[src/rtl/brancher_arbiter_if.sv]
// Signal bundle between brancher_arbiter, its requesters and the shared brancher.
// master = arbiter view, slave = environment (requesters + brancher) view.
interface brancher_arbiter_if #(
  parameter int NUM_REQ = 2
);
  // requester side
  logic [NUM_REQ-1:0]    rx_req;
  logic [16*NUM_REQ-1:0] rx_req_branch;
  logic [4*NUM_REQ-1:0]  rx_req_check;
  logic [4*NUM_REQ-1:0]  rx_req_flags;
  logic [NUM_REQ-1:0]    tx_grant;
  logic [NUM_REQ-1:0]    tx_done;
  logic                  tx_error;
  logic [15:0]           tx_pc;

  // brancher side
  logic                  tx_br_enable;
  logic                  tx_br_write_flags;
  logic                  tx_br_write_branch;
  logic                  tx_br_strobe;
  logic [3:0]            tx_br_check_flags;
  logic [3:0]            tx_br_input_flags;
  logic [15:0]           tx_br_branch;
  logic [15:0]           rx_br_pc;
  logic                  rx_br_ready;

  modport master (
    input  rx_req, rx_req_branch, rx_req_check, rx_req_flags, rx_br_pc, rx_br_ready,
    output tx_grant, tx_done, tx_error, tx_pc,
    output tx_br_enable, tx_br_write_flags, tx_br_write_branch, tx_br_strobe,
    output tx_br_check_flags, tx_br_input_flags, tx_br_branch
  );

  modport slave (
    output rx_req, rx_req_branch, rx_req_check, rx_req_flags, rx_br_pc, rx_br_ready,
    input  tx_grant, tx_done, tx_error, tx_pc,
    input  tx_br_enable, tx_br_write_flags, tx_br_write_branch, tx_br_strobe,
    input  tx_br_check_flags, tx_br_input_flags, tx_br_branch
  );
endinterface

[src/rtl/brancher_arbiter.sv]
// Shares one brancher between NUM_REQ requesters: arbitrate, sequence the handshake, return PC.
// Define BRANCHER_ARB_PRIORITY_EN for fixed lowest-index-wins priority (default: round-robin).
module brancher_arbiter #(
  parameter int NUM_REQ        = 2,
  parameter int TIMEOUT_CYCLES = 64
) (
  input  logic               aclk,
  input  logic               areset,
  brancher_arbiter_if.master bus
);

  localparam int IW = (NUM_REQ > 1) ? $clog2(NUM_REQ) : 1;
  localparam int CW = $clog2(TIMEOUT_CYCLES + 1);

  localparam logic [CW-1:0] CNT_MAX  = CW'(TIMEOUT_CYCLES);
  localparam logic [CW-1:0] CNT_LAST = CW'(TIMEOUT_CYCLES - 1);
  localparam logic [IW-1:0] IDX_LAST = IW'(NUM_REQ - 1);

  localparam logic [2:0] S_IDLE      = 3'd0;
  localparam logic [2:0] S_WR_FLAGS  = 3'd1;
  localparam logic [2:0] S_WR_BRANCH = 3'd2;
  localparam logic [2:0] S_STROBE    = 3'd3;
  localparam logic [2:0] S_WAIT      = 3'd4;
  localparam logic [2:0] S_DONE      = 3'd5;

  logic [2:0]         state_q, state_d;
  logic [IW-1:0]      owner_q, owner_d;
  logic [CW-1:0]      cnt_q, cnt_d;
  logic [15:0]        branch_q, branch_d;
  logic [3:0]         check_q, check_d;
  logic [3:0]         flags_q, flags_d;

  logic [NUM_REQ-1:0] tx_grant_q, tx_grant_d;
  logic [NUM_REQ-1:0] tx_done_q, tx_done_d;
  logic               tx_error_q, tx_error_d;
  logic [15:0]        tx_pc_q, tx_pc_d;
  logic               br_enable_q, br_enable_d;
  logic               br_write_flags_q, br_write_flags_d;
  logic               br_write_branch_q, br_write_branch_d;
  logic               br_strobe_q, br_strobe_d;
  logic [3:0]         br_check_flags_q, br_check_flags_d;
  logic [3:0]         br_input_flags_q, br_input_flags_d;
  logic [15:0]        br_branch_q, br_branch_d;

`ifndef BRANCHER_ARB_PRIORITY_EN
  logic [IW-1:0]      rr_q, rr_d;
`endif

  logic               win_valid;
  logic [IW-1:0]      win_idx;
  logic [15:0]        win_branch;
  logic [3:0]         win_check;
  logic [3:0]         win_flags;
  logic               busy_d;

  // Winner selection and operand mux for the current request vector.
  always_comb begin
    // NOTE: every variable written here gets a default first so no latch is inferred.
    win_valid  = 1'b0;
    win_idx    = '0;
    win_branch = '0;
    win_check  = '0;
    win_flags  = '0;
`ifdef BRANCHER_ARB_PRIORITY_EN
    for (int i = 0; i < NUM_REQ; i++) begin
      if (!win_valid && bus.rx_req[IW'(i)]) begin
        win_valid = 1'b1;
        win_idx   = IW'(i);
      end
    end
`else
    for (int i = 0; i < NUM_REQ; i++) begin
      logic [IW:0] idx_w;
      // rotate the search so it starts at the round-robin pointer
      idx_w = {1'b0, rr_q} + (IW+1)'(i);
      if (idx_w >= (IW+1)'(NUM_REQ)) idx_w = idx_w - (IW+1)'(NUM_REQ);
      if (!win_valid && bus.rx_req[idx_w[IW-1:0]]) begin
        win_valid = 1'b1;
        win_idx   = idx_w[IW-1:0];
      end
    end
`endif
    for (int i = 0; i < NUM_REQ; i++) begin
      if (win_idx == IW'(i)) begin
        win_branch = bus.rx_req_branch[16*i +: 16];
        win_check  = bus.rx_req_check[4*i +: 4];
        win_flags  = bus.rx_req_flags[4*i +: 4];
      end
    end
  end

  // Sequencer next state, then every output decoded from the next state so it lands in a flop.
  always_comb begin
    state_d    = state_q;
    owner_d    = owner_q;
    cnt_d      = cnt_q;
    branch_d   = branch_q;
    check_d    = check_q;
    flags_d    = flags_q;
    tx_pc_d    = tx_pc_q;
    tx_error_d = 1'b0;
`ifndef BRANCHER_ARB_PRIORITY_EN
    rr_d       = rr_q;
`endif

    case (state_q)
      S_IDLE: begin
        if (win_valid) begin
          state_d  = S_WR_FLAGS;
          owner_d  = win_idx;
          branch_d = win_branch;
          check_d  = win_check;
          flags_d  = win_flags;
        end
      end
      S_WR_FLAGS:  state_d = S_WR_BRANCH;
      S_WR_BRANCH: state_d = S_STROBE;
      S_STROBE: begin
        state_d = S_WAIT;
        cnt_d   = '0;
      end
      S_WAIT: begin
        if (bus.rx_br_ready) begin
          tx_pc_d = bus.rx_br_pc;
          state_d = S_DONE;
        end else begin
          if (cnt_q != CNT_MAX) cnt_d = cnt_q + 1'b1;
          // ready arriving on the last allowed cycle still wins over the abort
          if (cnt_q == CNT_LAST) begin
            tx_error_d = 1'b1;
            state_d    = S_DONE;
          end
        end
      end
      S_DONE: begin
        state_d = S_IDLE;
`ifndef BRANCHER_ARB_PRIORITY_EN
        rr_d = (owner_q == IDX_LAST) ? '0 : owner_q + 1'b1;
`endif
      end
      default: state_d = S_IDLE;
    endcase

    busy_d = (state_d == S_WR_FLAGS) || (state_d == S_WR_BRANCH) ||
             (state_d == S_STROBE)   || (state_d == S_WAIT);

    tx_grant_d = '0;
    if (busy_d) tx_grant_d[owner_d] = 1'b1;
    tx_done_d = '0;
    if (state_d == S_DONE) tx_done_d[owner_d] = 1'b1;

    br_enable_d       = busy_d;
    br_write_flags_d  = (state_d == S_WR_FLAGS);
    br_write_branch_d = (state_d == S_WR_BRANCH);
    br_strobe_d       = (state_d == S_STROBE);
    br_check_flags_d  = (state_d == S_WR_FLAGS)  ? check_d  : 4'h0;
    br_branch_d       = (state_d == S_WR_BRANCH) ? branch_d : 16'h0000;
    br_input_flags_d  = (state_d == S_STROBE)    ? flags_d  : 4'h0;
  end

  always_ff @(posedge aclk) begin
    // NOTE: there is no storage array here, so every flop including the capture registers is reset.
    if (areset) begin
      state_q           <= S_IDLE;
      owner_q           <= '0;
      cnt_q             <= '0;
      branch_q          <= '0;
      check_q           <= '0;
      flags_q           <= '0;
      tx_grant_q        <= '0;
      tx_done_q         <= '0;
      tx_error_q        <= 1'b0;
      tx_pc_q           <= '0;
      br_enable_q       <= 1'b0;
      br_write_flags_q  <= 1'b0;
      br_write_branch_q <= 1'b0;
      br_strobe_q       <= 1'b0;
      br_check_flags_q  <= '0;
      br_input_flags_q  <= '0;
      br_branch_q       <= '0;
`ifndef BRANCHER_ARB_PRIORITY_EN
      rr_q              <= '0;
`endif
    end else begin
      // NOTE: non-blocking assignments so all flops update together from the pre-edge values.
      state_q           <= state_d;
      owner_q           <= owner_d;
      cnt_q             <= cnt_d;
      branch_q          <= branch_d;
      check_q           <= check_d;
      flags_q           <= flags_d;
      tx_grant_q        <= tx_grant_d;
      tx_done_q         <= tx_done_d;
      tx_error_q        <= tx_error_d;
      tx_pc_q           <= tx_pc_d;
      br_enable_q       <= br_enable_d;
      br_write_flags_q  <= br_write_flags_d;
      br_write_branch_q <= br_write_branch_d;
      br_strobe_q       <= br_strobe_d;
      br_check_flags_q  <= br_check_flags_d;
      br_input_flags_q  <= br_input_flags_d;
      br_branch_q       <= br_branch_d;
`ifndef BRANCHER_ARB_PRIORITY_EN
      rr_q              <= rr_d;
`endif
    end
  end

  assign bus.tx_grant           = tx_grant_q;
  assign bus.tx_done            = tx_done_q;
  assign bus.tx_error           = tx_error_q;
  assign bus.tx_pc              = tx_pc_q;
  assign bus.tx_br_enable       = br_enable_q;
  assign bus.tx_br_write_flags  = br_write_flags_q;
  assign bus.tx_br_write_branch = br_write_branch_q;
  assign bus.tx_br_strobe       = br_strobe_q;
  assign bus.tx_br_check_flags  = br_check_flags_q;
  assign bus.tx_br_input_flags  = br_input_flags_q;
  assign bus.tx_br_branch       = br_branch_q;

endmodule

[src/flat_wrapper.sv]
// flat-port wrapper written by rule: the top's interface ports become plain ports
module brancher_arbiter_flat 
#(
  parameter int NUM_REQ        = 2,
  parameter int TIMEOUT_CYCLES = 64
)
  (aclk, areset, bus_rx_req, bus_rx_req_branch, bus_rx_req_check, bus_rx_req_flags, bus_rx_br_pc, bus_rx_br_ready, bus_tx_grant, bus_tx_done, bus_tx_error, bus_tx_pc, bus_tx_br_enable, bus_tx_br_write_flags, bus_tx_br_write_branch, bus_tx_br_strobe, bus_tx_br_check_flags, bus_tx_br_input_flags, bus_tx_br_branch);
  brancher_arbiter_if #(.NUM_REQ(NUM_REQ)) bus_i ();
  input  logic aclk;
  input  logic areset;
  input wire logic [$bits(bus_i.rx_req)-1:0] bus_rx_req;
  input wire logic [$bits(bus_i.rx_req_branch)-1:0] bus_rx_req_branch;
  input wire logic [$bits(bus_i.rx_req_check)-1:0] bus_rx_req_check;
  input wire logic [$bits(bus_i.rx_req_flags)-1:0] bus_rx_req_flags;
  input wire logic [$bits(bus_i.rx_br_pc)-1:0] bus_rx_br_pc;
  input wire logic [$bits(bus_i.rx_br_ready)-1:0] bus_rx_br_ready;
  output wire logic [$bits(bus_i.tx_grant)-1:0] bus_tx_grant;
  output wire logic [$bits(bus_i.tx_done)-1:0] bus_tx_done;
  output wire logic [$bits(bus_i.tx_error)-1:0] bus_tx_error;
  output wire logic [$bits(bus_i.tx_pc)-1:0] bus_tx_pc;
  output wire logic [$bits(bus_i.tx_br_enable)-1:0] bus_tx_br_enable;
  output wire logic [$bits(bus_i.tx_br_write_flags)-1:0] bus_tx_br_write_flags;
  output wire logic [$bits(bus_i.tx_br_write_branch)-1:0] bus_tx_br_write_branch;
  output wire logic [$bits(bus_i.tx_br_strobe)-1:0] bus_tx_br_strobe;
  output wire logic [$bits(bus_i.tx_br_check_flags)-1:0] bus_tx_br_check_flags;
  output wire logic [$bits(bus_i.tx_br_input_flags)-1:0] bus_tx_br_input_flags;
  output wire logic [$bits(bus_i.tx_br_branch)-1:0] bus_tx_br_branch;
  assign bus_i.rx_req = bus_rx_req;
  assign bus_i.rx_req_branch = bus_rx_req_branch;
  assign bus_i.rx_req_check = bus_rx_req_check;
  assign bus_i.rx_req_flags = bus_rx_req_flags;
  assign bus_i.rx_br_pc = bus_rx_br_pc;
  assign bus_i.rx_br_ready = bus_rx_br_ready;
  assign bus_tx_grant = bus_i.tx_grant;
  assign bus_tx_done = bus_i.tx_done;
  assign bus_tx_error = bus_i.tx_error;
  assign bus_tx_pc = bus_i.tx_pc;
  assign bus_tx_br_enable = bus_i.tx_br_enable;
  assign bus_tx_br_write_flags = bus_i.tx_br_write_flags;
  assign bus_tx_br_write_branch = bus_i.tx_br_write_branch;
  assign bus_tx_br_strobe = bus_i.tx_br_strobe;
  assign bus_tx_br_check_flags = bus_i.tx_br_check_flags;
  assign bus_tx_br_input_flags = bus_i.tx_br_input_flags;
  assign bus_tx_br_branch = bus_i.tx_br_branch;
  brancher_arbiter #(.NUM_REQ(NUM_REQ), .TIMEOUT_CYCLES(TIMEOUT_CYCLES)) u_core (.aclk(aclk), .areset(areset), .bus(bus_i));
endmodule
[config.mk]
export PLATFORM = asap7
export DESIGN_NAME = brancher_arbiter_flat
export DESIGN_NICKNAME = d
export VERILOG_FILES = /design/src/rtl/brancher_arbiter_if.sv /design/src/rtl/brancher_arbiter.sv /design/src/flat_wrapper.sv
export SDC_FILE = /design/constraint.sdc
export NUM_CORES = 1
export LEC_CHECK = 0
export BUFFER_PORTS_ARGS = -buffer_cell BUFx2_ASAP7_75t_R
export CAP_MARGIN = 20
export CORE_ASPECT_RATIO = 1.2
export CORE_MARGIN = 2.5
export CORE_UTILIZATION = 49
export CORNER = BC
export CTS_CLUSTER_SIZE = 25
export DETAILED_ROUTE_END_ITERATION = 8
export GPL_TIMING_DRIVEN = 0
export PLACE_DENSITY = 0.86
export SLEW_MARGIN = 30
export SYNTH_ARGS = -nofsm -noshare
export SYNTH_HDL_FRONTEND = slang
export SYNTH_SLANG_ARGS = --single-unit
[constraint.sdc]
# times in ps, capacitances in fF
create_clock -name aclk -period 350 [get_ports aclk]
set_input_delay 17.5 -clock aclk [delete_from_list [all_inputs] [get_ports aclk]]
set_output_delay 17.5 -clock aclk [all_outputs]
set_load 10 [all_outputs]
==> run summary, run 1 <==
Post-CTS Setup Bufs = 0
Worst Hold End = u_core.bus.tx_br_check_flags[2]
DRT iter0 DRCs = 155
Sw Share = 0.315
Share of cells above drive strength 1 = 0.584
Internal power = 818 µW
Final setup TNS = 0 ps
Simple-gate portion of the synthesized area = 0.182
CTS sink cnt = 81
Worst Path Required = 390 ps
Hold path depth = 4
H-Tree Depth = 3
Main combinational cell family by area after synthesis = compound AO/OA/AOI/OAI gates
Final hold vios = 0
Reg power frac = 0.384
Syn. warnings = 1
Hold_sp = bus_rx_req_check[2]
M4 wire len = 188 µm
Synth Register Bits = 81
CTS tree = done
Async set-reset flop share out of synthesis = 0
Least-Margin Pin Slew = 52.9 ps
Max incr delay on CP = 56 ps
Yosys top cell by area = DFFHQNx1
DR vias/cell = 6.18
Worst path cell trace = NAND2x1, OR3x1, BUFx2, NAND2x1, OA211x2
Hpwl dp = 1050 µm
Arrival time of the worst setup path = 228 ps
Lkg Pwr = 44.4 nW
VDD IR-drop max = 6380 µV
Worst setup SP type = register
DR vias = 4274
Crit Reg-Reg Startpoint = u_core.state_q[1]
Global Route Usage Sum = 0.0671
# IOs = 118
Status = completed
Setup-failing EPs final = 0
Worst reg2reg path depth = 5
R2R Path End = u_core.bus.tx_pc[7]
Post-Syn Nets = 505
Synth top area cells = DFFHQNx1, OA31x2, AND2x2
Max Cap Viol = 0
XOR/XNOR Fraction of Synth Area = 0
Area growth syn-to-layout = 28.8%
CORE AREA = 110 µm²
Ant diodes = 0
Slew headroom = 0.835
Nets = 672
RSZ-0062 raised after global routing = no
Final wirelength = 1380 µm
Ys flop type = DFFHQNx1
Hold slack final = 2.64 ps
Kind of critical path = reg -> reg
Highest Clock Rate = 5.33 GHz
First-pass GRT wire length = 2110 µm
Initial core utilization = 0.509
M3 routed WL = 630 µm
Slew Viols, Final = 0
Synth cell types = 37
I/O Buffers = 117
DRC Markers = 0
Compound-Gate Fraction of Synth Area = 0.285
RD Place Congestion = 0.569
CP Capture Type = register
Row count = 42
Min Tclk post-route = 188 ps
WL/cell = 2.00 µm
DIE AREA = 247 µm²
Pin count of the biggest net entering global routing = 14
GRT overflow = 0
Pwr Density = 16500 nW/µm²
HP Class = in -> reg
Average size of a mapped cell = 0.129 µm²
Max Root-Sink Buffers = 2
Final period util = 0.536
Synth top area share = 0.421
Clock skew = 3.76 ps
Net Sw Power = 375 µW
Adder-cell share of the synthesized area = 0
CP Max Fanout = 10
Post-synthesis sequential area ratio = 0.421
Pre-Repair DR Iteration Count = 4
ANT nets after route = 0
Clk root buf = BUFx4
Die height = 16.7 µm
Slowest-stage cell, CP = DFFHQNx1
Worst-path clk slew = 18 ps
Clk pwr share = 0.244
Clk Latency, worst-skew pair = 48 ps
Die W = 14.8 µm
Max Used Layer = M7
Vias in the first global route = 4267
Mapped Area = 56.1 µm²
Total CTS buffers = 9
Most frequent CP cell = NAND2x1
Routed length on M2 = 443 µm
R2R Setup Slk = 162 ps
Cells after synthesis = 436
Logic gate share of total power = 0.372
## power by group through the flow
stage / clock [mW] / combinational [mW] / sequential, mW
after floorplan: 0 / 0.364 / 0.470
after global placement: 0 / 0.430 / 0.472
after detailed placement: 0 / 0.432 / 0.472
after CTS: 0.293 / 0.444 / 0.458
after global routing: 0.304 / 0.460 / 0.460
final: 0.291 / 0.444 / 0.458
## state kept, by name (all words and copies together) (netlist names), 3 cells and up
signal and cells:
u_core.branch_q 16, u_core.state_q 3, u_core.bus.tx_br_input_flags 4, u_core.bus.tx_pc 16, u_core.bus.tx_br_check_flags 4, u_core.bus.tx_br_branch 16
u_core.flags_q 4, u_core.cnt_q 7
## cell usage in the layout, fill, tap and decap left out, drive strengths merged, types with 2 or more instances in the layout
| cell | instances |
|---|---|
| OA33 | 3 |
| INV | 90 |
| AO221 | 2 |
| BUF | 201 |
| OR3 | 11 |
| OR5 | 2 |
| AO32 | 2 |
| OR2 | 6 |
| AO21 | 26 |
| AND2 | 51 |
| AND4 | 5 |
| OA21 | 25 |
| OA31 | 21 |
| OA211 | 38 |
| DFFHQN | 81 |
| AND3 | 8 |
| NOR2 | 5 |
| NAND2 | 20 |
| OAI21 | 4 |
## what timing repair did
| item | CTS | global route |
|---|---|---|
| endpoints found under the hold margin | 22 | 1 |
| resized for setup | 0 | 0 |
| hold buffers | 38 | 1 |
## worst max-delay path by stage
stage | start | end | slack, ps | cells after the start
3_3_place_gp | u_core.state_q[1] | u_core.bus.tx_pc[8] | 166 | 5
5_1_grt | u_core.state_q[1] | u_core.bus.tx_pc[7] | 157 | 5
4_1_cts | u_core.state_q[1] | u_core.bus.tx_pc[7] | 167 | 5
6_report | u_core.state_q[1] | u_core.bus.tx_pc[7] | 162 | 5
3_5_place_dp | u_core.state_q[1] | u_core.bus.tx_pc[7] | 164 | 5
2_1_floorplan | u_core.state_q[1] | u_core.bus.tx_pc[6] | 177 | 5
## Yosys cell counts, types with 3 or more instances
master    instances
INVx1            88
DFFHQNx1         81
AND2x2           51
OA211x2          38
AO21x1           25
OA21x2           25
BUFx2            24
OA31x2           21
NAND2x1          19
OR3x1             9
AND3x1            7
OR2x2             6
NOR2x1            5
AND4x1            4
BUFx3             4
OAI21x1           4
OA33x2            3
## cells by family (layout without fill, tap and decap cells)
family,count (synthesis),count (layout)
AO/OA/AOI/OAI,125,125
buffers and inverters,119,291
AND/OR/NAND/NOR,111,111
flip-flops,81,81
## layout make-up
class	count	area, µm²
fillers	551	38.0
multi-input cells	236	26.2
flip-flops and latches	81	23.6
repair buffers	156	11.4
inverters	89	3.91
well taps	84	2.45
plain buffers	30	2.36
clock buffers	15	2.25
clock inverters	1	0.102
## critical path, delay by kind of cell, from the launching register on
| family | cells | cell delay [ps] |
|---|---|---|
| AND/OR/NAND/NOR | 3 | 71 |
| AO/OA/AOI/OAI | 1 | 21 |
| buffers and inverters | 1 | 30 |
| flip-flops | 1 | 56 |
## metrics by stage
step,utilization,total power [mW],setup WS [ps],instance area [µm²],cells
final,0.655,1.19,162,72.2,692
after global routing,0.655,1.22,157,72.2,692
after CTS,0.655,1.20,167,72.2,691
after detailed placement,0.608,0.904,164,67.1,637
after global placement,0.608,0.901,166,67.1,637
after floorplan,-,0.835,177,56.1,436
## per-layer routing
layer	track usage	up-vias
M1	-	1771
M2	0.122	2141
M3	0.128	271
M4	0.0392	87
M5	0.0409	2
M6	0	2
M7	0	-
Power figures use the tool's default switching activity.
==> run 2: changes to the inputs <==
--- a/config.mk
+++ b/config.mk
@@ -9,12 +9,12 @@
 export CAP_MARGIN = 20
 export CORE_ASPECT_RATIO = 1.2
 export CORE_MARGIN = 2.5
-export CORE_UTILIZATION = 49
+export CORE_UTILIZATION = 48
 export CORNER = BC
 export CTS_CLUSTER_SIZE = 25
 export DETAILED_ROUTE_END_ITERATION = 8
 export GPL_TIMING_DRIVEN = 0
-export PLACE_DENSITY = 0.86
+export PLACE_DENSITY = 0.87
 export SLEW_MARGIN = 30
 export SYNTH_ARGS = -nofsm -noshare
 export SYNTH_HDL_FRONTEND = slang
==> constraint.sdc (replaced) <==
# times in ps, capacitances in fF
create_clock -name aclk -period 160 [get_ports aclk]
set_input_delay 8 -clock aclk [delete_from_list [all_inputs] [get_ports aclk]]
set_output_delay 8 -clock aclk [all_outputs]
set_load 10 [all_outputs]
==> run summary, run 2 (synthesis results as in run 1) <==
Status = finished with violations
Failing checks = setup timing
Hpwl dp = 1120 µm
Post-place instance area = 67.7 µm²
Pin count of the biggest net entering global routing = 14
HP Class = in -> reg
Pwr Density = 35400 nW/µm²
RSZ-0062 raised after global routing = yes
Initial core utilization = 0.491
CTS tree = done
Clock skew = 3.09 ps
Arrival time of the worst setup path = 210 ps
Register area = 23.7 µm²
Global Route Usage Sum = 0.0721
DIE AREA = 250 µm²
Hold slack final = 2.36 ps
RD Place Congestion = 0.574
Worst reg2reg path depth = 4
Row count = 43
CORE AREA = 114 µm²
Die W = 14.9 µm
H-Tree Depth = 3
Total CTS buffers = 9
Max Root-Sink Buffers = 2
Area growth syn-to-layout = 37.3%
Die height = 16.8 µm
Levels on crit path = 4
Max Cap Viol = 0
Worst Path Required = 199 ps
Least-Margin Pin Slew = 41.1 ps
Max incr delay on CP = 52 ps
Pre-Repair DR Iteration Count = 4
Worst-path clk slew = 19 ps
Setup ws final = -10.4 ps
DRT iter0 DRCs = 86
Share of cells above drive strength 1 = 0.627
Cell family with most CP delay = simple AND/OR/NAND/NOR gates
# IOs = 118
Vias in the first global route = 4610
DR vias/cell = 6.43
Final instance area = 77.0 µm²
Slowest-stage cell, CP = DFFHQNx2
First-pass GRT wire length = 2330 µm
Slew headroom = 0.872
CTS sink cnt = 81
Worst setup SP type = register
VDD IR-drop max = 17800 µV
Lkg Pwr = 49.4 nW
CP Max Fanout = 6
Nets = 719
DR vias = 4761
GRT overflow = 0
Worst path cell trace = OR5x1, OR3x2, AO21x2, NAND2x2
Kind of critical path = reg -> reg
ANT nets after route = 0
Most common cell after layout, fill and taps aside = BUFx2
Final hold vios = 0
CP Capture Type = register
DRC Markers = 0
Worst path buffer plus inverter count = 0
I/O Buffers = 117
Slew Viols, Final = 0
Ant diodes = 0
WL/cell = 2.07 µm
Final wirelength = 1530 µm
Setup-failing EPs final = 57
Most frequent cells in the layout = BUFx2, INVx1, DFFHQNx1
Highest Clock Rate = 5.87 GHz
Placed Instances = 639
Final period util = 1.07
Clk Latency, worst-skew pair = 48 ps
Clk root buf = BUFx4
Final Non-Filler Cells = 741
Fillcell total = 541
Min Tclk post-route = 170 ps
Hold path depth = 4
Multi-input combinational cell area = 26.4 µm²
## run 2: layout make-up
class,count,share of cell area
multi-input combinational,236,0.343
sequential,81,0.308
timing repair buffer,203,0.200
inverter,89,0.0507
buffer,30,0.0386
tap,86,0.0326
clock buffer,16,0.0275
## run 2: report_power, final
group	leakage (nW)	internal, mW	switching [mW]
sequential	13.4	0.960	0.0429
clock	1.77	0.333	0.262
combinational	34.2	0.576	0.554
total	49.4	1.87	0.860
## run 2: what timing repair did
action | in CTS | in global routing
hold buffers | 69 | 0
pin swaps | 22 | 11
setup endpoints to repair | 69 | 73
setup buffers | 11 | 4
cloned | 1 | 1
endpoints found under the hold margin | 62 | 0
gates resized for setup | 13 | 8
## run 2: path summary, 6_finish.rpt
check	startpoint	end	slack [ps]
setup reg to reg	u_core.cnt_q[1]	u_core.state_q[0]	-10
hold reg to reg	u_core.owner_q	u_core.bus.tx_done[1]	53
hold / removal	bus_rx_br_pc[11]	u_core.bus.tx_pc[11]	2
setup / recovery	u_core.cnt_q[1]	u_core.state_q[0]	-10
## run 2: tightest hold or removal path, delay by kind of cell
kind | cells | cell delay [ps]
buf+inv | 3 | 34
compound gates | 1 | 21
## run 2: metal layers
metal / wire length (µm) / vias to the layer above / global-route usage
M1: - / 1865 / -
M2: 458 / 2454 / 0.120
M3: 774 / 332 / 0.156
M4: 166 / 110 / 0.0346
M5: 133 / 0 / 0.0401
M6: 0 / 0 / 0
M7: 0 / - / 0
## run 2: through the flow
| step | util | setup slack [ps] | power, mW | setup TNS [ps] |
|---|---|---|---|---|
| global placement | 0.593 | -11.7 | 1.99 | -461 |
| detailed placement | 0.593 | -13.1 | 2.01 | -526 |
| finish | 0.675 | -10.4 | 2.73 | -219 |
| CTS | 0.669 | -8.15 | 2.69 | -184 |
| floorplan | - | -6.56 | 1.85 | -54.7 |
| global route | 0.675 | -14.2 | 2.79 | -425 |
==> run 3: changes to the inputs <==
--- a/config.mk
+++ b/config.mk
@@ -13,8 +13,10 @@
 export CORNER = BC
 export CTS_CLUSTER_SIZE = 25
 export DETAILED_ROUTE_END_ITERATION = 8
+export GPL_ROUTABILITY_DRIVEN = 0
 export GPL_TIMING_DRIVEN = 0
 export PLACE_DENSITY = 0.87
+export SKIP_LAST_GASP = 1
 export SLEW_MARGIN = 30
 export SYNTH_ARGS = -nofsm -noshare
 export SYNTH_HDL_FRONTEND = slang
==> run summary, run 3 (synthesis results as in run 1) <==
Pwr Density = 35300 nW/µm²
Post-Place Setup Slack = -13.1 ps
Most common cell after layout, fill and taps aside = BUFx2
HP Class = in -> reg
Slew headroom = 0.873
Ant diodes = 0
Total CTS buffers = 9
Final setup TNS = -273 ps
Hold slack final = 1.97 ps
DRC Markers = 0
Post-place instance area = 67.7 µm²
Max incr delay on CP = 51 ps
# IOs = 118
Share of cells above drive strength 1 = 0.641
Final instance area = 78.5 µm²
M4 wire len = 169 µm
DRT iter0 DRCs = 64
Highest Clock Rate = 5.94 GHz
Area growth syn-to-layout = 40.0%
GRT overflow = 0
WL/cell = 2.09 µm
M3 routed WL = 808 µm
Final period util = 1.05
Clk root buf = BUFx4
ANT nets after route = 0
Cell family with most CP delay = simple AND/OR/NAND/NOR gates
CTS tree = done
Die height = 16.8 µm
VDD IR-drop max = 18100 µV
RSZ-0062 raised after global routing = yes
DIE AREA = 250 µm²
Routed length on M2 = 457 µm
Vias in the first global route = 4613
Failing checks = setup timing
Worst-path clk slew = 20 ps
Arrival time of the worst setup path = 207 ps
CP Capture Type = register
Worst setup SP type = register
Worst path cell trace = OR5x1, OR3x2, AO21x2, NAND2x2
CTS sink cnt = 81
Worst path buffer plus inverter count = 0
Final hold vios = 0
Initial core utilization = 0.491
Min Tclk post-route = 168 ps
Setup-failing EPs final = 53
Final total power = 2.77 mW
Setup ws final = -8.27 ps
Final wirelength = 1570 µm
DR vias = 4786
Slew Viols, Final = 0
Lkg Pwr = 51.7 nW
H-Tree Depth = 3
Pre-Repair DR Iteration Count = 4
Status = finished with violations
Nets = 730
Clk Latency, worst-skew pair = 48 ps
Global Route Usage Sum = 0.0721
Kind of critical path = reg -> reg
Die W = 14.9 µm
Worst Path Required = 199 ps
Max Root-Sink Buffers = 2
First-pass GRT wire length = 2330 µm
Most frequent cells in the layout = BUFx2, INVx1, DFFHQNx1
Least-Margin Pin Slew = 40.8 ps
Max Cap Viol = 0
CP Max Fanout = 5
I/O Buffers = 117
CORE AREA = 114 µm²
DR vias/cell = 6.36
Pin count of the biggest net entering global routing = 14
Row count = 43
Hpwl dp = 1120 µm
Clock skew = 3.47 ps
Slowest-stage cell, CP = DFFHQNx2
-- run 3: changes by cell type in the layout (fill, tap and decap cells not counted), moves of 2 or more --
cell,before,now
BUFx3,12,18
BUFx6f,13,18
NAND2x1,18,15
NAND2x2,2,5
OR3x1,8,6
OR3x2,2,4
-- run 3: what timing repair did --
action,4_1_cts,5_1_grt
resized for setup,13,20
gates cloned,1,3
pin swaps,19,24
setup endpoints to repair,69,73
hold buffers,69,0
endpoints found under the hold margin,62,0
setup buffers,11,13
-- run 3: worst paths after layout --
path | start | end | slack (ps) | depth (start not counted)
worst min register to register | u_core.owner_q | u_core.bus.tx_done[1] | 54 | 3
worst max-delay path | u_core.cnt_q[1] | u_core.state_q[0] | -8 | 4
worst max register to register | u_core.cnt_q[1] | u_core.state_q[0] | -8 | 4
worst min-delay path | bus_rx_br_pc[11] | u_core.bus.tx_pc[11] | 2 | 4
-- run 3: power by group --
part	switching, mW	internal (mW)
logic	0.568	0.607
registers	0.0420	0.960
clock network	0.262	0.333
-- run 3: tightest hold or removal path, stage by stage --
cell	delay, ps
BUFx2	10
BUFx2	12
BUFx2	12
OA211x2	21
-- run 3: layout make-up --
| type | count | area, µm² |
|---|---|---|
| fillers | 531 | 35.6 |
| multi-input cells | 237 | 26.8 |
| flip-flops and latches | 81 | 23.7 |
| repair buffers | 213 | 16.5 |
| inverters | 89 | 3.92 |
| plain buffers | 30 | 2.99 |
| well taps | 86 | 2.51 |
| clock buffers | 16 | 2.11 |
-- run 3: per-stage QoR --
stage | instances | util
floorplan | 436 | -
finish | 752 | 0.688
CTS | 736 | 0.669
detailed placement | 639 | 0.593
global route | 752 | 0.688
global placement | 639 | 0.593
-- run 3: routing by layer --
metal / vias up / part of all wire / GRT usage
M1: 1890 / - / -
M2: 2436 / 0.29 / 0.120
M3: 343 / 0.52 / 0.156
M4: 115 / 0.11 / 0.0346
M5: 2 / 0.084 / 0.0401
M6: 0 / 0 / 0
M7: - / 0 / 0
